## config.mk

```make
export PLATFORM = ihp-sg13g2
export DESIGN_NAME = pipeline_control_sequencer
export DESIGN_NICKNAME = d
export VERILOG_FILES = /design/src/rtl/pipeline_control_sequencer.sv
export SDC_FILE = /design/constraint.sdc
export NUM_CORES = 1
export LEC_CHECK = 0
export ABC_AREA = 1
export BUFFER_PORTS_ARGS = -buffer_cell sg13g2_buf_2
export CAP_MARGIN = 20
export CORE_AREA = 18 18 81 84
export DETAILED_ROUTE_END_ITERATION = 10
export DIE_AREA = 0 0 99 102
export GPL_TIMING_DRIVEN = 0
export PLACE_DENSITY = 0.63
export SLEW_MARGIN = 10
export SYNTH_ARGS = -nofsm -noshare
export SYNTH_HDL_FRONTEND = slang
export SYNTH_SLANG_ARGS = --single-unit
```

## constraint.sdc

```tcl
create_clock -name clk -period 2.5 [get_ports clk]
set_input_delay 0.75 -clock clk [delete_from_list [all_inputs] [get_ports clk]]
set_output_delay 0.75 -clock clk [all_outputs]
set_load 0.03 [all_outputs]
```

## src/rtl/pipeline_control_sequencer.sv

```systemverilog
// Pipeline stall control and multi-cycle mult/div sequencer for an in-order CPU.
// Optional stall-cycle statistic counter is enabled by defining STALL_COUNTER_EN.
module pipeline_control_sequencer #(
    parameter int MULT_CYCLES = 4,
    parameter int DIV_CYCLES  = 16
) (
    input  logic        clk,
    input  logic        reset,
    input  logic        hz_load_stall,
    input  logic        md_start,
    input  logic        md_is_div,
    input  logic        hilo_read,
    input  logic        md_cancel,
    output logic        pc_enable,
    output logic        if_id_enable,
    output logic        id_nop,
    output logic        md_go,
    output logic        md_sel_div,
    output logic        md_busy,
    output logic        md_finish,
    output logic [31:0] stall_cycles
);

    localparam logic [0:0] IDLE = 1'b0;
    localparam logic [0:0] BUSY = 1'b1;

    // Latencies are clamped into 1..32 so the 5-bit counter load never wraps.
    localparam int MULT_N = (MULT_CYCLES < 1) ? 1 : ((MULT_CYCLES > 32) ? 32 : MULT_CYCLES);
    localparam int DIV_N  = (DIV_CYCLES  < 1) ? 1 : ((DIV_CYCLES  > 32) ? 32 : DIV_CYCLES);
    localparam logic [4:0] MULT_LOAD = 5'(MULT_N - 1);
    localparam logic [4:0] DIV_LOAD  = 5'(DIV_N - 1);

    logic [0:0] state;
    logic [4:0] cnt;
    logic       sel_div;
    logic       busy;
    logic       accept;
    logic       finish;
    logic       stall;

    assign busy   = (state == BUSY);
    assign accept = !reset && !busy && md_start && !hz_load_stall && !md_cancel;
    assign finish = !reset && busy && (cnt == 5'd0) && !md_cancel;

    // The finish cycle is still BUSY, so a reader or new op waits through it.
    assign stall = hz_load_stall || (busy && (md_start || hilo_read));

    assign pc_enable    = !stall;
    assign if_id_enable = !stall;
    assign id_nop       = stall;
    assign md_go        = accept;
    assign md_finish    = finish;
    assign md_busy      = busy;
    assign md_sel_div   = sel_div;

    // NOTE: sequential state uses non-blocking assignments so every register
    // samples the pre-edge values, independent of statement order.
    always_ff @(posedge clk) begin
        if (reset) begin
            state   <= IDLE;
            cnt     <= 5'd0;
            sel_div <= 1'b0;
        end else if (!busy) begin
            if (accept) begin
                state   <= BUSY;
                cnt     <= md_is_div ? DIV_LOAD : MULT_LOAD;
                sel_div <= md_is_div;
            end
        end else if (md_cancel) begin
            state <= IDLE;
            cnt   <= 5'd0;
        end else if (cnt == 5'd0) begin
            state <= IDLE;
        end else begin
            cnt <= cnt - 5'd1;
        end
    end

`ifdef STALL_COUNTER_EN
    logic [31:0] stall_cnt;

    always_ff @(posedge clk) begin
        if (reset) begin
            stall_cnt <= 32'd0;
        end else if (stall && (stall_cnt != 32'hFFFF_FFFF)) begin
            stall_cnt <= stall_cnt + 32'd1;
        end
    end

    assign stall_cycles = stall_cnt;
`else
    assign stall_cycles = 32'd0;
`endif

endmodule

```

==> impl_results.md, run 1 <==
* Final setup violation count at 0
* Share of layout cells above drive strength 1 at 16.6%
* Initial core utilization at 26.8%
* Fmax at 464 MHz
* Cells after synthesis at 97
* # fillers at 278
* Pre-CTS setup slack at 0.346 ns
* Flops & latches, synth at 7
* VDD IR max at 915 uV
* Worst-path clk slew at 0.05 ns
* CTS tree: done
* Post-synthesis cell area at 1080 um^2
* Die Width at 99 um
* Req. time, crit path at 1.75 ns
* DR vias at 578
* Gr ovfl total at 0
* Max_slew headroom at 90.2%
* Die ar. at 10100 um^2
* Critical Path AT at 1.40 ns
* Setup TNS at 0 ns
* Max-fanout violation count at 0
* Syn avg cell area at 11.1 um^2
* First-pass GRT wire length at 3.74 mm
* Final cell count without fillers at 151
* Tmin final at 2.15 ns
* Worst setup margin at 0.346 ns
* IO buf count at 13
* Reg area at 343 um^2
* Min-Delay Path Class: reg2reg
* Hold buffers post-CTS at 0
* Pins over their slew limit at 0
* Row count at 17
* Pwr Density at 196 nW/um^2
* Inst Count DP at 147
* Critical path endpoint category: output port
* # diodes at 0
* Area Overhead vs Synth at 39.0%
* Post-CTS Repair Setup Buffers at 0
* Final period utilization at 86.2%
* Drt drc at 0
* Worst Skew at 0.000277 ns
* Resized Gates After CTS at 0
* DPL Wire Length at 2.16 mm
* Total of max-cap violations at 0
* Register area share after synthesis at 31.9%
* Static leakage at 160 nW
* Tapcell count at 0
* CTS H-tree depth at 1
* Core Region at 4010 um^2
* Clock Latency Late Sink at 0.15 ns
* GRT Total Usage at 3.56%
* Root Buffer: buf_2
* Wire per inst at 16.2 um
* Synth unique cells at 20
* CP max FO at 6
* Vias in the first global route at 594
* Multi-input logic area at 408 um^2
* Top Ports at 46
* Yosys warning count at 1
* Commonest non-fill, non-tap cells in the layout: 33 x buf_1, 32 x tielo, 16 x buf_2
* Vias per inst at 3.83
* TritonCTS sink count at 7
* Commonest non-fill, non-tap cell in the layout: buf_1
* DR pass1 iterations at 4
* Tightest Pin Transition at 0.245 ns
* Final wirelength at 2.45 mm
* Placer congestion estimate at 0.488
* Worst Setup Path Type: in2out
* Initial antenna violation count at 0
* Layout Nets at 159
* Die Y at 102 um
* Worst setup SP type: primary input
* RSZ-0062 raised after global routing: false
* Status: finished clean
* Area post-placement at 1460 um^2
* Hold Violations, Final at 0
* Final non-filler cell area at 1500 um^2
* CTS max path bufs at 2
* ANT nets after route at 0
* CTS Buf Count at 3
* DRT iter0 DRCs at 64
* Largest net degree at the start of global routing at 8
[through the flow]
| step | util [%] | hold WS (ns) | total power, mW |
|---|---|---|---|
| global route | 37.3 | 0.340 | 0.313 |
| finish | 37.3 | 0.304 | 0.293 |
| detailed placement | 36.5 | 0.291 | 0.240 |
| CTS | 37.3 | 0.306 | 0.293 |
| global placement | 36.5 | 0.284 | 0.238 |
| floorplan | - | 0.289 | 0.226 |
[kinds of logic (layout without fill, tap and decap cells)]
group,Yosys count,in the layout,share of synthesized area [%]
buffers and inverters,45,62,28.8
AND/OR/NAND/NOR,32,32,27.5
AO/OA/AOI/OAI,9,9,7.75
flip-flops,7,7,31.9
other,2,39,1.35
XOR/XNOR,2,2,2.70
[cells in the mapped netlist, drive strengths merged]
| cell type | count | share of area [%] |
|---|---|---|
| o21ai | 3 | 2.5 |
| inv | 12 | 6.6 |
| tielo | 1 | 0.67 |
| a22oi | 1 | 1.0 |
| dfrbpq | 7 | 32 |
| a21oi | 5 | 4.2 |
| xnor2 | 2 | 2.7 |
| nor2b | 3 | 2.9 |
| buf | 33 | 22 |
| nand2 | 11 | 7.8 |
| nand4 | 1 | 1.0 |
| nand3 | 3 | 2.5 |
| nor2 | 9 | 7.1 |
| nor3 | 5 | 6.2 |
| tiehi | 1 | 0.67 |
[metal layers]
layer	GRT usage, %	routed length [um]	vias to the layer above
Metal3	5.24	993	19
Metal1	-	-	342
Metal2	9.40	1360	217
Metal5	0	0	-
Metal4	0	89	0
[flip-flops by register name (all words and copies together) (netlist names)]
signal      flops
md_sel_div      1
cnt             5
md_busy         1
[layout make-up]
| class | instances | area share [%] |
|---|---|---|
| inverter | 12 | 4.73 |
| sequential | 7 | 22.9 |
| tie | 39 | 18.9 |
| clock inverter | 1 | 0.364 |
| clock buffer | 3 | 1.82 |
| multi-input combinational | 43 | 27.3 |
| buffer | 33 | 16.0 |
| timing repair buffer | 13 | 7.89 |
[report_power, final]
part           internal (mW)  switching (mW)
logic                 0.0231          0.0568
clock network         0.0249          0.0277
registers              0.157         0.00305
[worst paths after layout]
kind / from / endpoint / slack (ns) / cells past startpoint
worst max-delay path: md_cancel / md_finish / 0.35 / 5
worst min register to register: md_sel_div$_SDFFE_PP0P_ / md_sel_div$_SDFFE_PP0P_ / 0.30 / 2
worst max register to register: md_busy$_SDFF_PP0_ / cnt[1]$_SDFFE_PP0P_ / 1.48 / 6
worst min-delay path: md_sel_div$_SDFFE_PP0P_ / md_sel_div$_SDFFE_PP0P_ / 0.30 / 2
[worst max-delay path, cell delays in order]
cell	delay, ns
buf_2	0.07
nor2_1	0.18
nand4_1	0.20
nor2_1	0.08
buf_2	0.13
Note: power is estimated with default switching activity, not from simulation.
==> inputs of run 2 (changes only) <==
--- a/config.mk
+++ b/config.mk
@@ -9,6 +9,7 @@
 export BUFFER_PORTS_ARGS = -buffer_cell sg13g2_buf_2
 export CAP_MARGIN = 20
 export CORE_AREA = 18 18 81 84
+export CTS_BUF_LIST = sg13g2_buf_4 sg13g2_buf_8
 export DETAILED_ROUTE_END_ITERATION = 10
 export DIE_AREA = 0 0 99 102
 export GPL_TIMING_DRIVEN = 0
==> run 2 against run 1 <==
Compared with the run above:
- wire length fell by 0.25%
- clock power rose by 42%
- flip-flop and latch count did not move
- combinational power barely moved
- power rose by 7.8%
- largest power group unchanged
- highest routed layer unchanged
- sequential power barely moved
- critical endpoint unchanged
- largest cell class unchanged
- setup slack improved by 0.0091 ns
==> impl_results.md, run 2 (same netlist as run 1, synthesis figures left out) <==
* Status: finished clean
* Drt drc at 0 (unchanged)
* Tapcell count at 0 (unchanged)
* CP delay by family, top: simple AND/OR/NAND/NOR gates
* Critical path endpoint category: output port
* Area post-placement at 1460 um^2 (unchanged)
* # diodes at 0 (unchanged)
* Metal3 routed WL at 993 um (unchanged)
* CTS Buf Count at 3 (unchanged)
* Tmin final at 2.14 ns (-0.00913 ns)
* Total power draw at 0.316 mW (+7.8%)
* Final non-filler cell area at 1510 um^2 (+1.1%)
* Min-Delay Path Class: reg2reg
* Hold WS at 0.301 ns (-0.00311 ns)
* Root Buffer: buf_4
* Max-fanout violation count at 0 (unchanged)
* Initial antenna violation count at 0 (unchanged)
* Final period utilization at 85.8% (-0.37 points)
* DPL Wire Length at 2.16 mm (unchanged)
* Final core occ at 37.7% (+0.41 points)
* Initial core utilization at 26.8% (unchanged)
* Die Width at 99 um (unchanged)
* Static leakage at 159 nW (-0.45%)
* Worst setup SP type: primary input
* CP max stage delay at 0.19 ns (about the same)
* Share of total power in combinational logic at 25.3% (-2.0 points)
* Wire per inst at 16.2 um (-0.25%)
* Hold Violations, Final at 0 (unchanged)
* Fmax at 466 MHz (+0.43%)
* Final setup violation count at 0 (unchanged)
* DRT Metal2 WL at 1.40 mm (+2.7%)
* Hold buffers post-CTS at 0 (unchanged)
* Clock Latency Late Sink at 0.16 ns (about the same)
* Power Internal at 0.226 mW (+10%)
* Setup TNS at 0 ns (unchanged)
* Share of layout cells above drive strength 1 at 16.6% (unchanged)
* Worst Setup Path Type: in2out
* Total of max-cap violations at 0 (unchanged)
* Multi-input logic area at 408 um^2 (unchanged)
* Row count at 17 (unchanged)
* Area Overhead vs Synth at 40.5%
* Gr ovfl total at 0 (unchanged)
* Worst-path clk slew at 0.04 ns (about the same)
* Commonest non-fill, non-tap cell in the layout: buf_1
* Tightest Pin Transition at 0.246 ns (+0.00126 ns)
* First-pass GRT wire length at 3.74 mm (unchanged)
* Top Ports at 46 (unchanged)
* VDD IR max at 1100 uV (+20%)
* Final wirelength at 2.44 mm (-0.25%)
* Clk pwr share at 23.7% (+5.7 points)
* CTS H-tree depth at 1 (unchanged)
* Metal4 WL at 46 um (-48%)
* Worst path slowest cell: nand4_1
* ANT nets after route at 0 (unchanged)
* Pins over their slew limit at 0 (unchanged)
* Flop pwr share at 51.0% (-3.7 points)
* Biggest register: cnt
* RSZ-0062 raised after global routing: false
* Vias per inst at 3.75 (-2.1%)
* Req. time, crit path at 1.75 ns (about the same)
* CP max FO at 6 (unchanged)
* Cells along the critical path: buf_2, nor2_1, nand4_1, nor2_1, buf_2
* Placer congestion estimate at 0.488 (unchanged)
* Worst Skew at 0.00112 ns (+0.000846 ns)
* Layout Nets at 159 (unchanged)
* Resized Gates After CTS at 0 (unchanged)
* Switching Share at 28.4% (-1.5 points)
* Max_slew headroom at 90.2% (about the same)
* Max FFs per register at 5 (unchanged)
* IO buf count at 13 (unchanged)
* Psw at 0.0896 mW (+2.4%)
* Core Region at 4010 um^2 (unchanged)
* CTS max path bufs at 2 (unchanged)
* Critical Path AT at 1.39 ns (about the same)
* Buf/Inv on CP at 2 (unchanged)
* DR pass1 iterations at 4 (unchanged)
* DRT iter0 DRCs at 55 (-14%)
* TritonCTS sink count at 7 (unchanged)
* Pwr Density at 209 nW/um^2 (+6.6%)
* CTS tree: done
* GRT Total Usage at 3.56% (unchanged)
* Commonest non-fill, non-tap cells in the layout: 33 x buf_1, 32 x tielo, 13 x buf_2
* Die Y at 102 um (unchanged)
* # fillers at 278 (unchanged)
* Vias in the first global route at 594 (unchanged)
* Largest net degree at the start of global routing at 8 (unchanged)
* Reg area at 343 um^2 (unchanged)
* DR vias at 566 (-2.1%)
* Die ar. at 10100 um^2 (unchanged)
* Post-CTS Repair Setup Buffers at 0 (unchanged)
-- run 2: final timing paths --
path / depth (start not counted) / endpoint / from / slack (ns)
max reg2reg: 6 / cnt[3]$_SDFFE_PP0P_ / md_busy$_SDFF_PP0_ / 1.48
min reg2reg: 2 / md_sel_div$_SDFFE_PP0P_ / md_sel_div$_SDFFE_PP0P_ / 0.30
min: 2 / md_sel_div$_SDFFE_PP0P_ / md_sel_div$_SDFFE_PP0P_ / 0.30
max: 5 / md_finish / md_cancel / 0.36
-- run 2: per-layer routing --
metal / track usage, % / vias to the layer above / share of wire [%]
Metal5: 0 / - / 0
Metal4: 0 / 0 / 1.9
Metal1: - / 342 / -
Metal3: 5.24 / 10 / 41
Metal2: 9.40 / 214 / 57
-- run 2: area by class of cell --
class | instances | share of cell area (%)
clock buffer | 3 | 2.88
clock inverter | 1 | 0.360
timing repair buffer | 13 | 7.80
tie | 39 | 18.7
buffer | 33 | 15.8
sequential | 7 | 22.7
inverter | 12 | 4.68
multi-input combinational | 43 | 27.0
-- run 2: through the flow --
step	setup slack, ns	instances
2_1_floorplan	0.334	134
3_3_place_gp	0.350	147
3_5_place_dp	0.346	147
4_1_cts	0.341	151
5_1_grt	0.222	151
6_report	0.355	151
-- run 2: worst min-delay path, cell delays in order, from the launching register on --
cell,delay (ns)
dfrbpq_1,0.18
nand3_1,0.04
o21ai_1,0.04
-- run 2: power groups by stage --
stage / clock [mW] / combinational, mW / sequential (mW)
4_1_cts: 0.0773 / 0.0771 / 0.161
3_3_place_gp: 0 / 0.0754 / 0.162
6_report: 0.0748 / 0.0801 / 0.161
5_1_grt: 0.0859 / 0.0881 / 0.161
2_1_floorplan: 0 / 0.0636 / 0.163
3_5_place_dp: 0 / 0.0770 / 0.163
==> inputs of run 3 (changes only) <==
--- a/config.mk
+++ b/config.mk
@@ -14,6 +14,7 @@
 export DIE_AREA = 0 0 99 102
 export GPL_TIMING_DRIVEN = 0
 export PLACE_DENSITY = 0.63
+export REMOVE_ABC_BUFFERS = 1
 export SLEW_MARGIN = 10
 export SYNTH_ARGS = -nofsm -noshare
 export SYNTH_HDL_FRONTEND = slang
==> run 3 against run 2 <==
Compared with the run above:
- combinational power decreased by 14%
- core utilization fell by 6.0 points
- clock-buffer cell count unchanged
- register-to-register slack worse by 0.02 ns
- sequential share of layout area grew 4.3 points
- cell area shrank 16%
- wire length decreased by 5.9%
- first-iteration DRC count is 1.8% higher
- flip-flop and latch count is the same
- fmax fell by 1.1%
- sequential power is essentially flat
- critical path depth unchanged
- critical path type unchanged
==> impl_results.md, run 3 (same netlist as run 1, synthesis figures left out) <==
* Global route hottest layer: Metal2
* Final setup violation count at 0 (unchanged)
* Die Width at 99 um (unchanged)
* Area Overhead vs Synth at 18.2%
* CTS Buf Count at 3 (unchanged)
* Hold WS at 0.298 ns (-0.00211 ns)
* GRT Total Usage at 3.13% (-0.43 points)
* Row count at 17 (unchanged)
* Req. time, crit path at 1.75 ns (about the same)
* RSZ-0062 raised after global routing: false
* CTS tree: done
* Biggest register: cnt
* Share of layout cells above drive strength 1 at 21.2% (+4.6 points)
* Tightest Pin Transition at 0.252 ns (+0.00647 ns)
* HP Start: md_sel_div$_SDFFE_PP0P_
* Total power draw at 0.304 mW (-3.8%)
* Hold buffers post-CTS at 0 (unchanged)
* Worst r2r src: md_busy$_SDFF_PP0_
* Die Y at 102 um (unchanged)
* CP delay by family, top: simple AND/OR/NAND/NOR gates
* Metal4 Usage GRT at 0% (unchanged)
* Status: finished clean
* Max_slew headroom at 89.9% (-0.26 points)
* TritonCTS sink count at 7 (unchanged)
* CP max FO at 6 (unchanged)
* First-pass GRT wire length at 3.50 mm (-6.3%)
* Initial antenna violation count at 0 (unchanged)
* # diodes at 0 (unchanged)
* Buf/Inv on CP at 2 (unchanged)
* Vias per inst at 4.26 (+14%)
* Critical path origin: md_cancel
* Commonest non-fill, non-tap cell in the layout: tielo
* Worst path slowest cell: nor2_1
* Root Buffer: buf_4
* Pins over their slew limit at 0 (unchanged)
* Total of max-cap violations at 0 (unchanged)
* Drt drc at 0 (unchanged)
* DR vias at 503 (-11%)
* Max-fanout violation count at 0 (unchanged)
* Placer congestion estimate at 0.526 (+7.6%)
* Top Ports at 46 (unchanged)
* Die ar. at 10100 um^2 (unchanged)
* Worst setup SP type: primary input
* Worst Setup Path Type: in2out
* Layout Nets at 126 (-21%)
* Resized Gates After CTS at 0 (unchanged)
* Hold Violations, Final at 0 (unchanged)
* Cells along the critical path: buf_2, nor2_1, nand4_1, nor2_1, buf_2
* Clock Latency Late Sink at 0.16 ns (about the same)
* DR pass1 iterations at 4 (unchanged)
* DRT iter0 DRCs at 56 (+1.8%)
* Min-Delay Path Class: reg2reg
* Pwr Density at 239 nW/um^2 (+14%)
* CP max stage delay at 0.19 ns (about the same)
* Core Region at 4010 um^2 (unchanged)
* Pre-CTS setup slack at 0.332 ns (-0.0139 ns)
* Worst-path clk slew at 0.03 ns (about the same)
* Worst setup margin at 0.331 ns (-0.0246 ns)
* Critical Path AT at 1.42 ns (+0.03 ns)
* Max FFs per register at 5 (unchanged)
* Initial core utilization at 26.8% (unchanged)
* Critical path endpoint category: output port
* Final cell count without fillers at 118 (-22%)
* CTS H-tree depth at 1 (unchanged)
* Commonest non-fill, non-tap cells in the layout: 32 x tielo, 13 x buf_2, 12 x inv_1
* Largest net degree at the start of global routing at 8 (unchanged)
* Gr ovfl total at 0 (unchanged)
* Tapcell count at 0 (unchanged)
* Fmax at 461 MHz (-1.1%)
* Post-CTS Repair Setup Buffers at 0 (unchanged)
* Vias in the first global route at 543 (-8.6%)
* Worst Skew at 0.00235 ns (+0.00123 ns)
* Final period utilization at 86.8% (+0.98 points)
* Setup TNS at 0 ns (unchanged)
* Tmin final at 2.17 ns (+0.0246 ns)
* DPL Wire Length at 2.02 mm (-6.7%)
* Final wirelength at 2.30 mm (-5.9%)
* ANT nets after route at 0 (unchanged)
* Wire per inst at 19.5 um (+20%)
* CTS max path bufs at 2 (unchanged)
* Metal2 GRT Util at 7.95% (-1.5 points)
* VDD IR max at 1620 uV (+48%)
* Metal3 Use GR at 4.87% (-0.37 points)
* Static leakage at 173 nW (+8.3%)
* IO buf count at 13 (unchanged)
* Inst Count DP at 114 (-22%)
[run 3: cell count changes in the layout (fill, tap and decap cells not counted)]
cell / delta
buf_1: -33
[run 3: tightest hold or removal path: stages (launching register included)]
cell	delay, ns
dfrbpq_1	0.18
nand3_1	0.04
o21ai_1	0.04
[run 3: stage by stage]
step	utilization [%]	cell area [um^2]
after floorplan	-	1100
after global placement	30.5	1220
after detailed placement	30.5	1220
after CTS	31.7	1270
after global routing	31.7	1270
final	31.7	1270
[run 3: power breakdown]
group	internal, mW	switching (mW)	total (mW)
clock network	0.0450	0.0283	0.0735
registers	0.158	0.00311	0.161
logic	0.0149	0.0543	0.0692
[run 3: area by class of cell]
type / count / area, um^2
Fill cell: 278 / 2740
Multi-Input combinational cell: 43 / 408
Sequential cell: 7 / 343
Tie cell: 39 / 283
Timing Repair Buffer: 13 / 118
Inverter: 12 / 70.8
Clock buffer: 3 / 43.5
Clock inverter: 1 / 5.44
[run 3: worst paths after layout]
| kind | slack, ns | cells after the start | end |
|---|---|---|---|
| worst max-delay path | 0.33 | 5 | md_finish |
| worst min-delay path | 0.30 | 2 | md_sel_div$_SDFFE_PP0P_ |
| worst max register to register | 1.46 | 7 | cnt[2]$_SDFFE_PP0P_ |
| worst min register to register | 0.30 | 2 | md_sel_div$_SDFFE_PP0P_ |
[run 3: layer usage]
layer | part of all wire [%] | routed length, um
Metal2 | 52 | 1200
Metal3 | 46 | 1060
Metal4 | 1.6 | 36
Metal5 | 0 | 0
